**config.mk**
```make
export PLATFORM = ihp-sg13g2
export DESIGN_NAME = cmp_word_sequencer_flat
export DESIGN_NICKNAME = d
export VERILOG_FILES = /design/src/rtl/cmp_word_sequencer_if.sv /design/src/rtl/cmp_word_sequencer.sv /design/src/flat_wrapper.sv
export SDC_FILE = /design/constraint.sdc
export NUM_CORES = 1
export LEC_CHECK = 0
export ABC_AREA = 0
export BUFFER_PORTS_ARGS = -buffer_cell sg13g2_buf_2
export CAP_MARGIN = 20
export CORE_AREA = 24 24 87 90
export CTS_CLUSTER_DIAMETER = 30
export DETAILED_ROUTE_END_ITERATION = 8
export DIE_AREA = 0 0 111 114
export PLACE_DENSITY_LB_ADDON = 0.12
export RECOVER_POWER = 100
export SLEW_MARGIN = 40
export SYNTH_ARGS = -nofsm -noshare
export SYNTH_HDL_FRONTEND = slang
export SYNTH_SLANG_ARGS = --single-unit
```
**constraint.sdc**
```tcl
create_clock -name clk -period 1 [get_ports clk]
set_clock_uncertainty 0.05 [all_clocks]
set_input_delay 0.1 -clock clk [delete_from_list [all_inputs] [get_ports clk]]
set_output_delay 0.1 -clock clk [all_outputs]
set_load 0.02 [all_outputs]
```
**src/rtl/cmp_word_sequencer_if.sv**
```systemverilog
// Handshake bundle between the digit-result producer (master) and cmp_word_sequencer (slave).
interface cmp_word_sequencer_if;
  logic       start;
  logic [2:0] f_in;
  logic       f_valid;
  logic       f_ready;
  logic       busy;
  logic       done;
  logic [2:0] result;
  logic       error;

  modport master (
    output start, f_in, f_valid,
    input  f_ready, busy, done, result, error
  );

  modport slave (
    input  start, f_in, f_valid,
    output f_ready, busy, done, result, error
  );
endinterface

```
**src/rtl/cmp_word_sequencer.sv**
```systemverilog
// Resolves a 2*DIGITS-bit magnitude relation from serial {gt,eq,lt} digit results, MSB first.
// Optional macro CMP_EARLY_EXIT_EN: the word finishes on the first deciding digit.
module cmp_word_sequencer #(
  parameter int unsigned DIGITS = 4
) (
  input  logic                 clk,
  input  logic                 rst_n,
  cmp_word_sequencer_if.slave  bus
);

  // state | meaning
  // IDLE  | waiting for start; last result/error held
  // ACCUM | accepting digits, MSB pair first
  // DONE  | single cycle with done high; start here restarts
  localparam logic [1:0] S_IDLE  = 2'd0;
  localparam logic [1:0] S_ACCUM = 2'd1;
  localparam logic [1:0] S_DONE  = 2'd2;

  localparam int unsigned      CNT_W    = (DIGITS > 1) ? $clog2(DIGITS) : 1;
  localparam logic [CNT_W-1:0] CNT_LAST = CNT_W'(DIGITS - 1);

  localparam logic [2:0] REL_GT   = 3'b100;
  localparam logic [2:0] REL_EQ   = 3'b010;
  localparam logic [2:0] REL_LT   = 3'b001;
  localparam logic [2:0] REL_NONE = 3'b000;

  logic [1:0]       state_q, state_d;
  logic [CNT_W-1:0] cnt_q, cnt_d;
  logic             decided_q, decided_d;
  logic [2:0]       result_q, result_d;
  logic             error_q, error_d;
  logic             done_q, done_d;

  logic accept;
  logic digit_decides;
  logic digit_legal;
  logic last_digit;
  logic finish;

  assign accept        = bus.f_valid && (state_q == S_ACCUM);
  assign digit_decides = (bus.f_in == REL_GT) || (bus.f_in == REL_LT);
  assign digit_legal   = digit_decides || (bus.f_in == REL_EQ);
  assign last_digit    = (cnt_q == CNT_LAST);

`ifdef CMP_EARLY_EXIT_EN
  // Remaining digits are left for the upstream sequencer to drop on done.
  assign finish = last_digit || !digit_legal || (!decided_q && digit_decides);
`else
  assign finish = last_digit || !digit_legal;
`endif

  always_comb begin
    state_d   = state_q;
    cnt_d     = cnt_q;
    decided_d = decided_q;
    result_d  = result_q;
    error_d   = error_q;
    done_d    = 1'b0;

    case (state_q)
      S_IDLE, S_DONE: begin
        if (bus.start) begin
          state_d   = S_ACCUM;
          cnt_d     = '0;
          decided_d = 1'b0;
          result_d  = REL_EQ;
          error_d   = 1'b0;
        end else begin
          // result/error are deliberately kept until the next accepted start
          state_d = S_IDLE;
        end
      end

      S_ACCUM: begin
        if (accept) begin
          cnt_d = cnt_q + 1'b1;
          if (!digit_legal) begin
            error_d  = 1'b1;
            result_d = REL_NONE;
          end else if (!decided_q && digit_decides) begin
            result_d  = bus.f_in;
            decided_d = 1'b1;
          end
          if (finish) begin
            state_d = S_DONE;
            done_d  = 1'b1;
          end
        end
      end

      default: state_d = S_IDLE;
    endcase
  end

  always_ff @(posedge clk or negedge rst_n) begin
    if (!rst_n) begin
      state_q   <= S_IDLE;
      cnt_q     <= '0;
      decided_q <= 1'b0;
      result_q  <= REL_NONE;
      error_q   <= 1'b0;
      done_q    <= 1'b0;
    end else begin
      state_q   <= state_d;
      cnt_q     <= cnt_d;
      decided_q <= decided_d;
      result_q  <= result_d;
      error_q   <= error_d;
      done_q    <= done_d;
    end
  end

  assign bus.f_ready = (state_q == S_ACCUM);
  assign bus.busy    = (state_q == S_ACCUM);
  assign bus.done    = done_q;
  assign bus.result  = result_q;
  assign bus.error   = error_q;

endmodule

```
**src/flat_wrapper.sv**
```systemverilog
// flat-port wrapper written by rule: the top's interface ports become plain ports
module cmp_word_sequencer_flat 
#(
  parameter int unsigned DIGITS = 4
)
  (clk, rst_n, bus_start, bus_f_in, bus_f_valid, bus_f_ready, bus_busy, bus_done, bus_result, bus_error);
  cmp_word_sequencer_if bus_i ();
  input  logic clk;
  input  logic rst_n;
  input wire logic [$bits(bus_i.start)-1:0] bus_start;
  input wire logic [$bits(bus_i.f_in)-1:0] bus_f_in;
  input wire logic [$bits(bus_i.f_valid)-1:0] bus_f_valid;
  output wire logic [$bits(bus_i.f_ready)-1:0] bus_f_ready;
  output wire logic [$bits(bus_i.busy)-1:0] bus_busy;
  output wire logic [$bits(bus_i.done)-1:0] bus_done;
  output wire logic [$bits(bus_i.result)-1:0] bus_result;
  output wire logic [$bits(bus_i.error)-1:0] bus_error;
  assign bus_i.start = bus_start;
  assign bus_i.f_in = bus_f_in;
  assign bus_i.f_valid = bus_f_valid;
  assign bus_f_ready = bus_i.f_ready;
  assign bus_busy = bus_i.busy;
  assign bus_done = bus_i.done;
  assign bus_result = bus_i.result;
  assign bus_error = bus_i.error;
  cmp_word_sequencer #(.DIGITS(DIGITS)) u_core (.clk(clk), .rst_n(rst_n), .bus(bus_i));
endmodule
```
After elaboration in Yosys (flattened, before gate mapping)
Index checks and enable logic that the tools add are counted.
{ "word_totals": {"regBits": 10, "out_inout_bits": 7} }
{ "classes": {"mux": 23, "addsub": 1, "reduce_logical": 15, "n_eq_ne": 13} }
{ "ops": {"columns": ["op", "n"], "rows": [
  ["3-bit two-way mux", 4],
  ["1-bit two-way mux", 10],
  ["2-bit two-way mux", 4],
  ["2-bit by 1-bit != test with 1-bit output, second input constant", 4],
  ["2-bit case mux with 2 select lines", 2],
  ["4-bit AND reduction", 2],
  ["3-bit case mux with 2 select lines", 1],
  ["5-bit AND reduction", 1],
  ["2-bit equality test, second input constant", 2],
  ["2-bit != test, second input constant", 2],
  ["1-bit case mux with 2 select lines", 2],
  ["3-bit by 1-bit equality test with 1-bit output, second input constant", 1],
  ["3-bit by 2-bit equality test with 1-bit output, second input constant", 1],
  ["3-bit equality test, second input constant", 1],
  ["1-bit logical OR", 3],
  ["3-bit != test, second input constant", 1],
  ["3-bit AND reduction", 1],
  ["2-bit by 1-bit adder with 2-bit output, second input constant", 1],
  ["2-bit by 1-bit equality test with 1-bit output, second input constant", 1],
  ["1-bit logical AND", 2],
  ["1-bit zero test", 2],
  ["2-bit zero test", 1],
  ["2-bit AND reduction", 1],
  ["2-bit nonzero test", 1],
  ["2-bit OR reduction", 1]
]} }

Longest topological paths before layout
Gate-level depths: netlist of run 1.
{ "depth": {"word_depth": 8, "ltp_mapped": 5, "ltp_nobuf": 5} }

Worst setup path before layout of run 1
Ideal clock, no wire load.
{ "synth_path": {"path_kind": "register to register", "start": "register u_core.state_q[0]", "end": "register u_core.result_q[2], in the netlist u_core.bus.result[2]", "path_slack_ps": 232, "setup_ps": 125, "arrival_time_ps": 592, "path_buffers": 0, "required_time_ps": 825, "period_less_slack_ps": 768, "path_stages_with_launch": 5, "cell_sequence": "dfrbpq_1 -> nand2b_2 -> and2_1 -> o21ai_1 -> nand3_1"} }
{ "synth_via": {"elab_chain_len": 4, "elab_cells_between_ends": 11, "classes_between": "eq/ne: 5; mux: 1; reduce/logical: 5"} }
{ "synth_rtl": {"columns": ["item", "line_no", "rtl"], "rows": [
  ["from (decl)", "cmp_word_sequencer.sv:27", "logic [1:0] state_q, state_d;"],
  ["from (signal assigned)", "cmp_word_sequencer.sv:104", "state_q <= state_d;"],
  ["2-bit equality test, or another cell as far along", "cmp_word_sequencer.sv:60", "case (state_q)"],
  ["2-bit OR reduction / 1-bit logical AND (equally long branches)", "cmp_word_sequencer.sv:60, cmp_word_sequencer.sv:40", null],
  ["2-bit != test (no line), or another cell as far along", null, null],
  ["4-bit AND reduction (no line)", null, null],
  ["to (signal assigned)", "cmp_word_sequencer.sv:107", "result_q <= result_d;"],
  ["to (decl)", "cmp_word_sequencer.sv:30", "logic [2:0] result_q, result_d;"]
]} }
Parallel ways exist; a longest one is shown, timed or not.
A chain may end at the register's enable or synchronous reset.

Worst setup path after layout of run 1
{ "layout_path": {"start": "register u_core.state_q[0]", "end": "register u_core.result_q[0], in the netlist u_core.bus.result[0]"} }
The elaborated chain is that of the path after synthesis.

==> results of run 1 <==
## state kept, by name, summed over array words and instances (netlist names)
register	cells
u_core.bus.result	3
u_core.cnt_q	2
u_core.state_q	2
u_core.bus.done	1
u_core.bus.error	1
u_core.decided_q	1
## cell type report
type	instances	area, um^2	area share, %
timing repair buffer	16	125.2	11.86
sequential	10	489.9	46.39
clock buffer	3	27.22	2.577
multi-input combinational	41	391.9	37.11
inverter	4	21.77	2.062
## worst max path at each step
stage / start / to / depth (start not counted)
after detailed placement: u_core.state_q[0]$_DFFE_PN0P_ / u_core.bus.result[0]$_DFFE_PN0P_ / 4
final: u_core.state_q[0]$_DFFE_PN0P_ / u_core.bus.result[0]$_DFFE_PN0P_ / 4
after global placement: u_core.state_q[0]$_DFFE_PN0P_ / u_core.decided_q$_DFFE_PN0P_ / 4
after global routing: u_core.state_q[0]$_DFFE_PN0P_ / u_core.bus.result[0]$_DFFE_PN0P_ / 4
after floorplan: u_core.state_q[0]$_DFFE_PN0P_ / u_core.bus.result[2]$_DFFE_PN0P_ / 4
after CTS: u_core.state_q[0]$_DFFE_PN0P_ / u_core.bus.result[0]$_DFFE_PN0P_ / 4
## logic make-up (layout without fill, tap and decap cells)
kind of cell	count (synthesis)	after routing	share of synthesized area (%)
buffers and inverters	6	23	4.679
and+or+nand+nor	25	25	24.37
xor gates and xnor gates	1	1	1.560
DFF	10	10	52.63
AOI/OAI and AO/OA	15	15	16.76
## critical path, delay by kind of cell (launching register included)
| kind | cells | cell delay, ns |
|---|---|---|
| AO/OA/AOI/OAI | 1 | 0.05 |
| flip-flops | 1 | 0.21 |
| AND/OR/NAND/NOR | 3 | 0.44 |
## cells in the mapped netlist, types with 2 or more instances
| cell | number | area, um^2 |
|---|---|---|
| o21ai_1 | 6 | 54.43 |
| nor2b_1 | 2 | 18.14 |
| nand2_1 | 4 | 29.03 |
| a21o_1 | 2 | 25.40 |
| a221oi_1 | 2 | 29.03 |
| nand3_1 | 5 | 45.36 |
| nand2b_1 | 4 | 36.29 |
| dfrbpq_1 | 10 | 489.9 |
| a21oi_1 | 4 | 36.29 |
| inv_1 | 4 | 21.77 |
| and2_1 | 2 | 18.14 |
| nor2_1 | 3 | 21.77 |
## power breakdown
part | internal, mW | switching, mW
registers | 0.730 | 0.0559
clock network | 0.0596 | 0.0792
logic | 0.136 | 0.222
total | 0.926 | 0.357
## routing by layer
layer	up-vias	wire length [um]
Metal1	240	-
Metal2	198	985
Metal3	0	907
Metal4	0	0
Metal5	-	0
## stage by stage
step	cell area, um^2	cells	hold slack [ns]
global placement	1049	71	0.2276
finish	1056	74	0.1117
global route	1056	74	0.1265
floorplan	930.8	57	0.1470
CTS	1076	74	0.1104
detailed placement	1049	71	0.2331
==> results.py, run 1 <==
metrics = {
    "synthesis": {
        "synthCells": 57,
        "netlist_area_um2": 930.8,
        "syn-num-nets": 64,
        "ys_seq_elements": 10,
        "yosysWarnings": 1,
        "yosysSeqAreaShare_pct": 52.63,
        "synth.avg_cell_area_um2": 16.33,
        "synth.distinct_cells": 21,
        "yosys_most_used_dff": "dfrbpq_1",
    },
    "critical_path": {
        "critPathLaunchType": "flip-flop",
        "r2r_setup_slack_ns": 0.11,
        "worstRegToRegCells": 4,
        "critPathKind": "flip-flop to flip-flop",
        "worstReg2RegEnd": "u_core.bus.result[0]$_DFFE_PN0P_",
        "slowest_delay_ns": 0.21,
        "cp_max_fo": 5,
        "crit_arrival_ns": 0.87,
        "crit_slowest_cell": "dfrbpq_1",
        "r2r-start": "u_core.state_q[0]$_DFFE_PN0P_",
        "crit_chain": "nand3b_1 > nor2_2 > a21oi_1 > nor3_1",
        "cp.required_ns": 0.98,
        "cp-end-kind": "flip-flop",
    },
    "clock_tree": {
        "cts.sinks": 10,
        "ctsHoldBuffers": 0,
        "clkLatencyLatePin_ns": 0.16,
        "cts_buffers": 3,
        "cts_tree": "done",
        "cts.repair.resized": 0,
        "root_buffer": "buf_2",
        "htree_levels": 1,
        "path_clk_slew_ns": 0.06,
        "clock_path_buffers": 2,
        "cts_setup_buffers": 0,
    },
    "timing": {
        "fin_crit_ns": 0.8858,
        "grt_setup_unrepaired": "false",
        "drv_fanout": 0,
        "slew_headroom_pct": 91.57,
        "tightest_slew_ns": 0.2113,
        "setup_violations": 0,
        "max_freq_mhz": 1129,
        "fin_ws_ns": 0.1142,
        "maxSlewViolCount": 0,
        "fin_crit_sh_pct": 88.58,
        "hold_viol_final": 0,
        "tns_ns": 0,
    },
    "power": {
        "vdd_drop_max_mv": 1.767,
        "power_density_nw_per_um2": 1215,
        "power.leakage_nw": 171.9,
        "total_power_mw": 1.283,
    },
    "detailed_routing": {
        "avgViaCountPerCell": 5.919,
        "ant_nets": 0,
        "route.detailed.drc": 0,
        "first_iter_violations": 32,
        "routedWlPerCell_um": 25.57,
        "vias": 438,
        "first_pass_iters": 3,
        "wl_um": 1892,
    },
    "finish": {
        "diodes": 0,
        "final_common_cell": "buf_1",
        "fillerInstances": 278,
        "final_nets": 83,
        "drive_gt1_share_pct": 12.16,
        "layout_common_cells": "buf_1 (11), dfrbpq_1 (10), buf_2 (8)",
        "syn2layout_area_growth_pct": 13.45,
        "final_util_pct": 27.77,
    },
    "floorplan": {
        "fp.dieW_um": 111,
        "coreArea_um2": 3803,
        "core.rowCount": 16,
        "die_y_um": 114,
        "num_io_pins": 14,
        "tap_cells": 0,
        "dieArea_um2": 12650,
        "start_util_pct": 24.48,
    },
    "placement": {
        "place_ws_ns": 0.1231,
        "dp_hpwl_um": 1528,
        "port_buffers": 13,
        "globalplace.congestion": 0.5056,
    },
    "global_route": {
        "grtUsagemetal2_pct": 5.283,
        "use_metal3_pct": 3.893,
        "grt_overflow": 0,
        "grt_usage_pct": 2.251,
        "grt_pass1_wl_um": 2894,
        "grt_max_degree": 8,
        "antenna_found_initial": 0,
        "use_metal4_pct": 0,
        "grt_pass1_vias": 486,
        "top_usage_layer": "Metal2",
    },
    "min_path": {
        "worstHoldStart": "bus_f_valid",
        "hold_class": "primary input to flip-flop",
        "holdPathStages": 3,
        "hold_end": "u_core.cnt_q[1]$_DFFE_PN0P_",
    },
    "run_status": {
        "outcome": "complete, no violations",
    },
    "run": {
        "maxCapViolations": 0,
    },
}
(Power assumes the default switching activity.)
==> inputs of run 2 (changes only) <==
--- a/config.mk
+++ b/config.mk
@@ -8,10 +8,10 @@
 export ABC_AREA = 0
 export BUFFER_PORTS_ARGS = -buffer_cell sg13g2_buf_2
 export CAP_MARGIN = 20
-export CORE_AREA = 24 24 87 90
+export CORE_AREA = 18 18 81 84
 export CTS_CLUSTER_DIAMETER = 30
 export DETAILED_ROUTE_END_ITERATION = 8
-export DIE_AREA = 0 0 111 114
+export DIE_AREA = 0 0 99 102
 export PLACE_DENSITY_LB_ADDON = 0.12
 export RECOVER_POWER = 100
 export SLEW_MARGIN = 40
==> results.py, run 2 (synthesis results as in run 1) <==
metrics = {
    "timing": {
        "holdWs_ns": 0.09367,
        "setup_violations": 0,
        "max_freq_mhz": 1161,
        "fin_crit_ns": 0.8613,
        "drv_fanout": 0,
        "tightest_slew_ns": 0.2227,
        "tns_ns": 0,
        "fin_crit_sh_pct": 86.13,
        "hold_viol_final": 0,
        "maxSlewViolCount": 0,
        "slew_headroom_pct": 91.12,
        "grt_setup_unrepaired": "false",
    },
    "floorplan": {
        "tap_cells": 0,
        "die_y_um": 102,
        "coreArea_um2": 4010,
        "num_io_pins": 14,
        "start_util_pct": 23.21,
        "core.rowCount": 17,
        "dieArea_um2": 10100,
        "fp.dieW_um": 99,
    },
    "critical_path": {
        "critPathLaunch": "u_core.state_q[1]$_DFFE_PN0P_",
        "cp_max_fo": 5,
        "cp.required_ns": 0.99,
        "cp-end-kind": "flip-flop",
        "crit_top_cell": "buf_1",
        "critPathKind": "flip-flop to flip-flop",
        "crit_chain": "nand3b_1 > buf_1 > buf_1 > nand3_1 > o21ai_1",
        "slowest_delay_ns": 0.19,
        "crit_arrival_ns": 0.85,
        "r2r-start": "u_core.state_q[1]$_DFFE_PN0P_",
        "critPathLaunchType": "flip-flop",
        "path_delay_family": "buffers and inverters",
        "timing.critical_path.buf_inv": 2,
        "crit_slowest_cell": "dfrbpq_1",
    },
    "finish": {
        "syn2layout_area_growth_pct": 15.01,
        "fillerInstances": 294,
        "regArea_um2": 489.9,
        "final_common_cell": "buf_1",
        "largest_reg_flops": 3,
        "diodes": 0,
        "final_util_pct": 26.70,
        "drive_gt1_share_pct": 11.84,
        "layout_common_cells": "buf_1 (13), dfrbpq_1 (10), buf_2 (8)",
        "final_nets": 85,
        "multi_input_area_um2": 391.9,
    },
    "clock_tree": {
        "htree_levels": 1,
        "clkLatencyLatePin_ns": 0.16,
        "root_buffer": "buf_2",
        "cts.sinks": 10,
        "cts_tree": "done",
        "clock_path_buffers": 2,
        "cts_buffers": 3,
        "path_clk_slew_ns": 0.06,
    },
    "detailed_routing": {
        "routedWlPerCell_um": 23.45,
        "first_pass_iters": 3,
        "wl_um": 1782,
        "ant_nets": 0,
        "vias": 433,
        "avgViaCountPerCell": 5.697,
        "first_iter_violations": 57,
        "route.detailed.drc": 0,
    },
    "global_route": {
        "grt_max_degree": 9,
        "grt_overflow": 0,
        "grt_pass1_vias": 463,
        "grt_usage_pct": 2.722,
        "antenna_found_initial": 0,
        "grt_pass1_wl_um": 2865,
    },
    "run_status": {
        "outcome": "complete, no violations",
    },
    "placement": {
        "port_buffers": 13,
        "dp_hpwl_um": 1451,
        "globalplace.congestion": 0.4933,
    },
    "run": {
        "maxCapViolations": 0,
    },
    "power": {
        "power_density_nw_per_um2": 1204,
        "power.leakage_nw": 184.8,
        "vdd_drop_max_mv": 4.086,
    },
    "min_path": {
        "hold_class": "primary input to async pin",
    },
}
## run 2: cell count changes in the layout (fill, tap and decap cells not counted)
cell   delta
buf_1     +2
## run 2: layer usage
| layer | GRT usage, % | up-vias | wire, um |
|---|---|---|---|
| Metal5 | 0 | - | 0 |
| Metal2 | 6.535 | 185 | 1006 |
| Metal4 | 0 | 0 | 14 |
| Metal1 | - | 244 | - |
| Metal3 | 4.534 | 4 | 761 |
## run 2: through the flow
stage	power (mW)	std cells	instance area (um^2)	worst slack [ns]
2_1_floorplan	1.049	57	930.8	0.2323
3_3_place_gp	1.199	71	1051	0.07890
3_5_place_dp	1.187	71	1051	0.09564
4_1_cts	1.324	74	1078	0.07417
5_1_grt	1.362	76	1071	0.07092
6_report	1.289	76	1071	0.1387
## run 2: final cells by class
type	count	area share, %
Clock buffer	3	2.542
Inverter	4	2.034
Multi-Input combinational cell	41	36.61
Sequential cell	10	45.76
Timing Repair Buffer	18	13.05
## run 2: worst paths after layout
kind | end | slack [ns] | cells past startpoint
min | u_core.cnt_q[0]$_DFFE_PN0P_ | 0.09 | 1
max | u_core.cnt_q[0]$_DFFE_PN0P_ | 0.14 | 5
max in group asynchronous | u_core.bus.result[2]$_DFFE_PN0P_ | 0.52 | 2
min in group clk | u_core.cnt_q[1]$_DFFE_PN0P_ | 0.09 | 3
max reg2reg | u_core.cnt_q[0]$_DFFE_PN0P_ | 0.14 | 5
min reg2reg | u_core.cnt_q[1]$_DFFE_PN0P_ | 0.25 | 1
## run 2: power breakdown
part	internal, mW	switching (mW)
Sequential	0.730	0.0549
Clock	0.0597	0.0805
Combinational	0.143	0.220
Total	0.933	0.356
## run 2: what timing repair did
action | 4_1_cts | 5_1_grt
setup endpoints to repair | 0 | 2
gates resized for setup | 0 | 0
hold buffers | 0 | 0
setup buffers | 0 | 2
==> inputs of run 3 (changes only) <==
--- a/config.mk
+++ b/config.mk
@@ -7,12 +7,11 @@
 export LEC_CHECK = 0
 export ABC_AREA = 0
 export BUFFER_PORTS_ARGS = -buffer_cell sg13g2_buf_2
-export CAP_MARGIN = 20
 export CORE_AREA = 18 18 81 84
 export CTS_CLUSTER_DIAMETER = 30
 export DETAILED_ROUTE_END_ITERATION = 8
 export DIE_AREA = 0 0 99 102
-export PLACE_DENSITY_LB_ADDON = 0.12
+export PLACE_DENSITY = 0.39
 export RECOVER_POWER = 100
 export SLEW_MARGIN = 40
 export SYNTH_ARGS = -nofsm -noshare
==> results.py, run 3 (synthesis results as in run 1) <==
metrics = {
    "run_status": {
        "outcome": "complete, no violations",
    },
    "finish": {
        "drive_gt1_share_pct": 13.33,
        "diodes": 0,
        "fillerInstances": 286,
        "layout_common_cells": "buf_1 (12), dfrbpq_1 (10), buf_2 (8)",
        "largest_reg_flops": 3,
        "regArea_um2": 489.9,
        "syn2layout_area_growth_pct": 14.81,
        "multi_input_area_um2": 397.4,
        "final_common_cell": "buf_1",
        "final_nets": 84,
        "final_util_pct": 26.65,
    },
    "run": {
        "maxCapViolations": 0,
    },
    "timing": {
        "fin_crit_ns": 0.8653,
        "setup_violations": 0,
        "maxSlewViolCount": 0,
        "drv_fanout": 0,
        "hold_viol_final": 0,
        "tns_ns": 0,
        "fin_crit_sh_pct": 86.53,
        "max_freq_mhz": 1156,
        "grt_setup_unrepaired": "false",
        "slew_headroom_pct": 91.18,
        "tightest_slew_ns": 0.2211,
    },
    "floorplan": {
        "core.rowCount": 17,
        "coreArea_um2": 4010,
        "start_util_pct": 23.21,
        "num_io_pins": 14,
        "die_y_um": 102,
        "fp.dieW_um": 99,
        "dieArea_um2": 10100,
        "tap_cells": 0,
    },
    "detailed_routing": {
        "wl_um": 1802,
        "routedWlPerCell_um": 24.03,
        "ant_nets": 0,
        "first_iter_violations": 8,
        "first_pass_iters": 4,
        "wl_metal4_um": 33,
        "route.detailed.drc": 0,
        "avgViaCountPerCell": 5.907,
        "vias": 443,
        "wl_metal3_um": 896,
        "wl_metal2_um": 873,
    },
    "clock_tree": {
        "cts.repair.resized": 0,
        "cts_buffers": 3,
        "clock_path_buffers": 2,
        "path_clk_slew_ns": 0.06,
        "cts_tree": "done",
        "ctsHoldBuffers": 0,
        "clkLatencyLatePin_ns": 0.16,
        "htree_levels": 1,
        "root_buffer": "buf_2",
        "cts_setup_buffers": 0,
        "cts.sinks": 10,
    },
    "power": {
        "power.leakage_nw": 185.9,
        "vdd_drop_max_mv": 4.109,
        "power_density_nw_per_um2": 1209,
    },
    "global_route": {
        "grt_pass1_vias": 477,
        "grt_overflow": 0,
        "grt_max_degree": 9,
        "grt_pass1_wl_um": 2901,
        "grt_usage_pct": 2.785,
        "antenna_found_initial": 0,
    },
    "critical_path": {
        "crit_arrival_ns": 0.85,
        "r2r-start": "u_core.state_q[0]$_DFFE_PN0P_",
        "cp_max_fo": 6,
        "critPathKind": "flip-flop to flip-flop",
        "cp.required_ns": 0.98,
        "critPathLaunch": "u_core.state_q[0]$_DFFE_PN0P_",
        "critPathLaunchType": "flip-flop",
        "cp-end-kind": "flip-flop",
    },
    "min_path": {
        "hold_class": "primary input to async pin",
    },
    "placement": {
        "dp_hpwl_um": 1448,
        "port_buffers": 13,
        "globalplace.congestion": 0.4755,
    },
}
## run 3: final timing paths
check                                              endpoint  slack, ns  cells after the start
setup / recovery           u_core.bus.result[0]$_DFFE_PN0P_       0.13                      5
hold / removal                  u_core.cnt_q[1]$_DFFE_PN0P_        0.1                      1
setup reg to reg           u_core.bus.result[0]$_DFFE_PN0P_       0.13                      5
hold reg to reg                u_core.bus.error$_DFFE_PN0P_       0.24                      2
max in group asynchronous  u_core.bus.result[1]$_DFFE_PN0P_       0.51                      2
min in group clk                u_core.cnt_q[1]$_DFFE_PN0P_       0.10                      3
## run 3: report_power, final
part,internal [mW],total [mW],switching [mW]
sequential,0.730,0.785,0.0549
clock,0.0598,0.144,0.0844
combinational,0.146,0.363,0.217
total,0.935,1.29,0.357
## run 3: per-layer routing
metal	part of all wire, %	GRT usage, %	up-vias
Metal1	-	-	240
Metal2	48	6.112	197
Metal3	50	4.980	6
Metal4	1.8	0.1410	0
Metal5	0	0	-
## run 3: layout make-up
type,instances,area share [%]
Sequential cell,10,45.84
Multi-Input combinational cell,41,37.18
Timing Repair Buffer,17,12.39
Clock buffer,3,2.547
Inverter,4,2.037
## run 3: metrics by stage
stage / std cells / area [um^2] / total power [mW] / setup WS [ns] / hold slack (ns)
6_report: 75 / 1069 / 1.292 / 0.1347 / 0.09580
5_1_grt: 75 / 1069 / 1.380 / 0.01690 / 0.09252
4_1_cts: 75 / 1087 / 1.336 / 0.1265 / 0.06630
3_5_place_dp: 72 / 1060 / 1.193 / 0.1155 / 0.2298
3_3_place_gp: 72 / 1060 / 1.194 / 0.1409 / 0.2263
2_1_floorplan: 57 / 930.8 / 1.049 / 0.2323 / 0.1470
## run 3: worst max-delay path, stage by stage, from the launching register on
cell and delay [ns]:
dfrbpq_1 0.20, nand3b_1 0.10, buf_1 0.15, nor2_2 0.09, a21oi_1 0.05, nor3_1 0.10
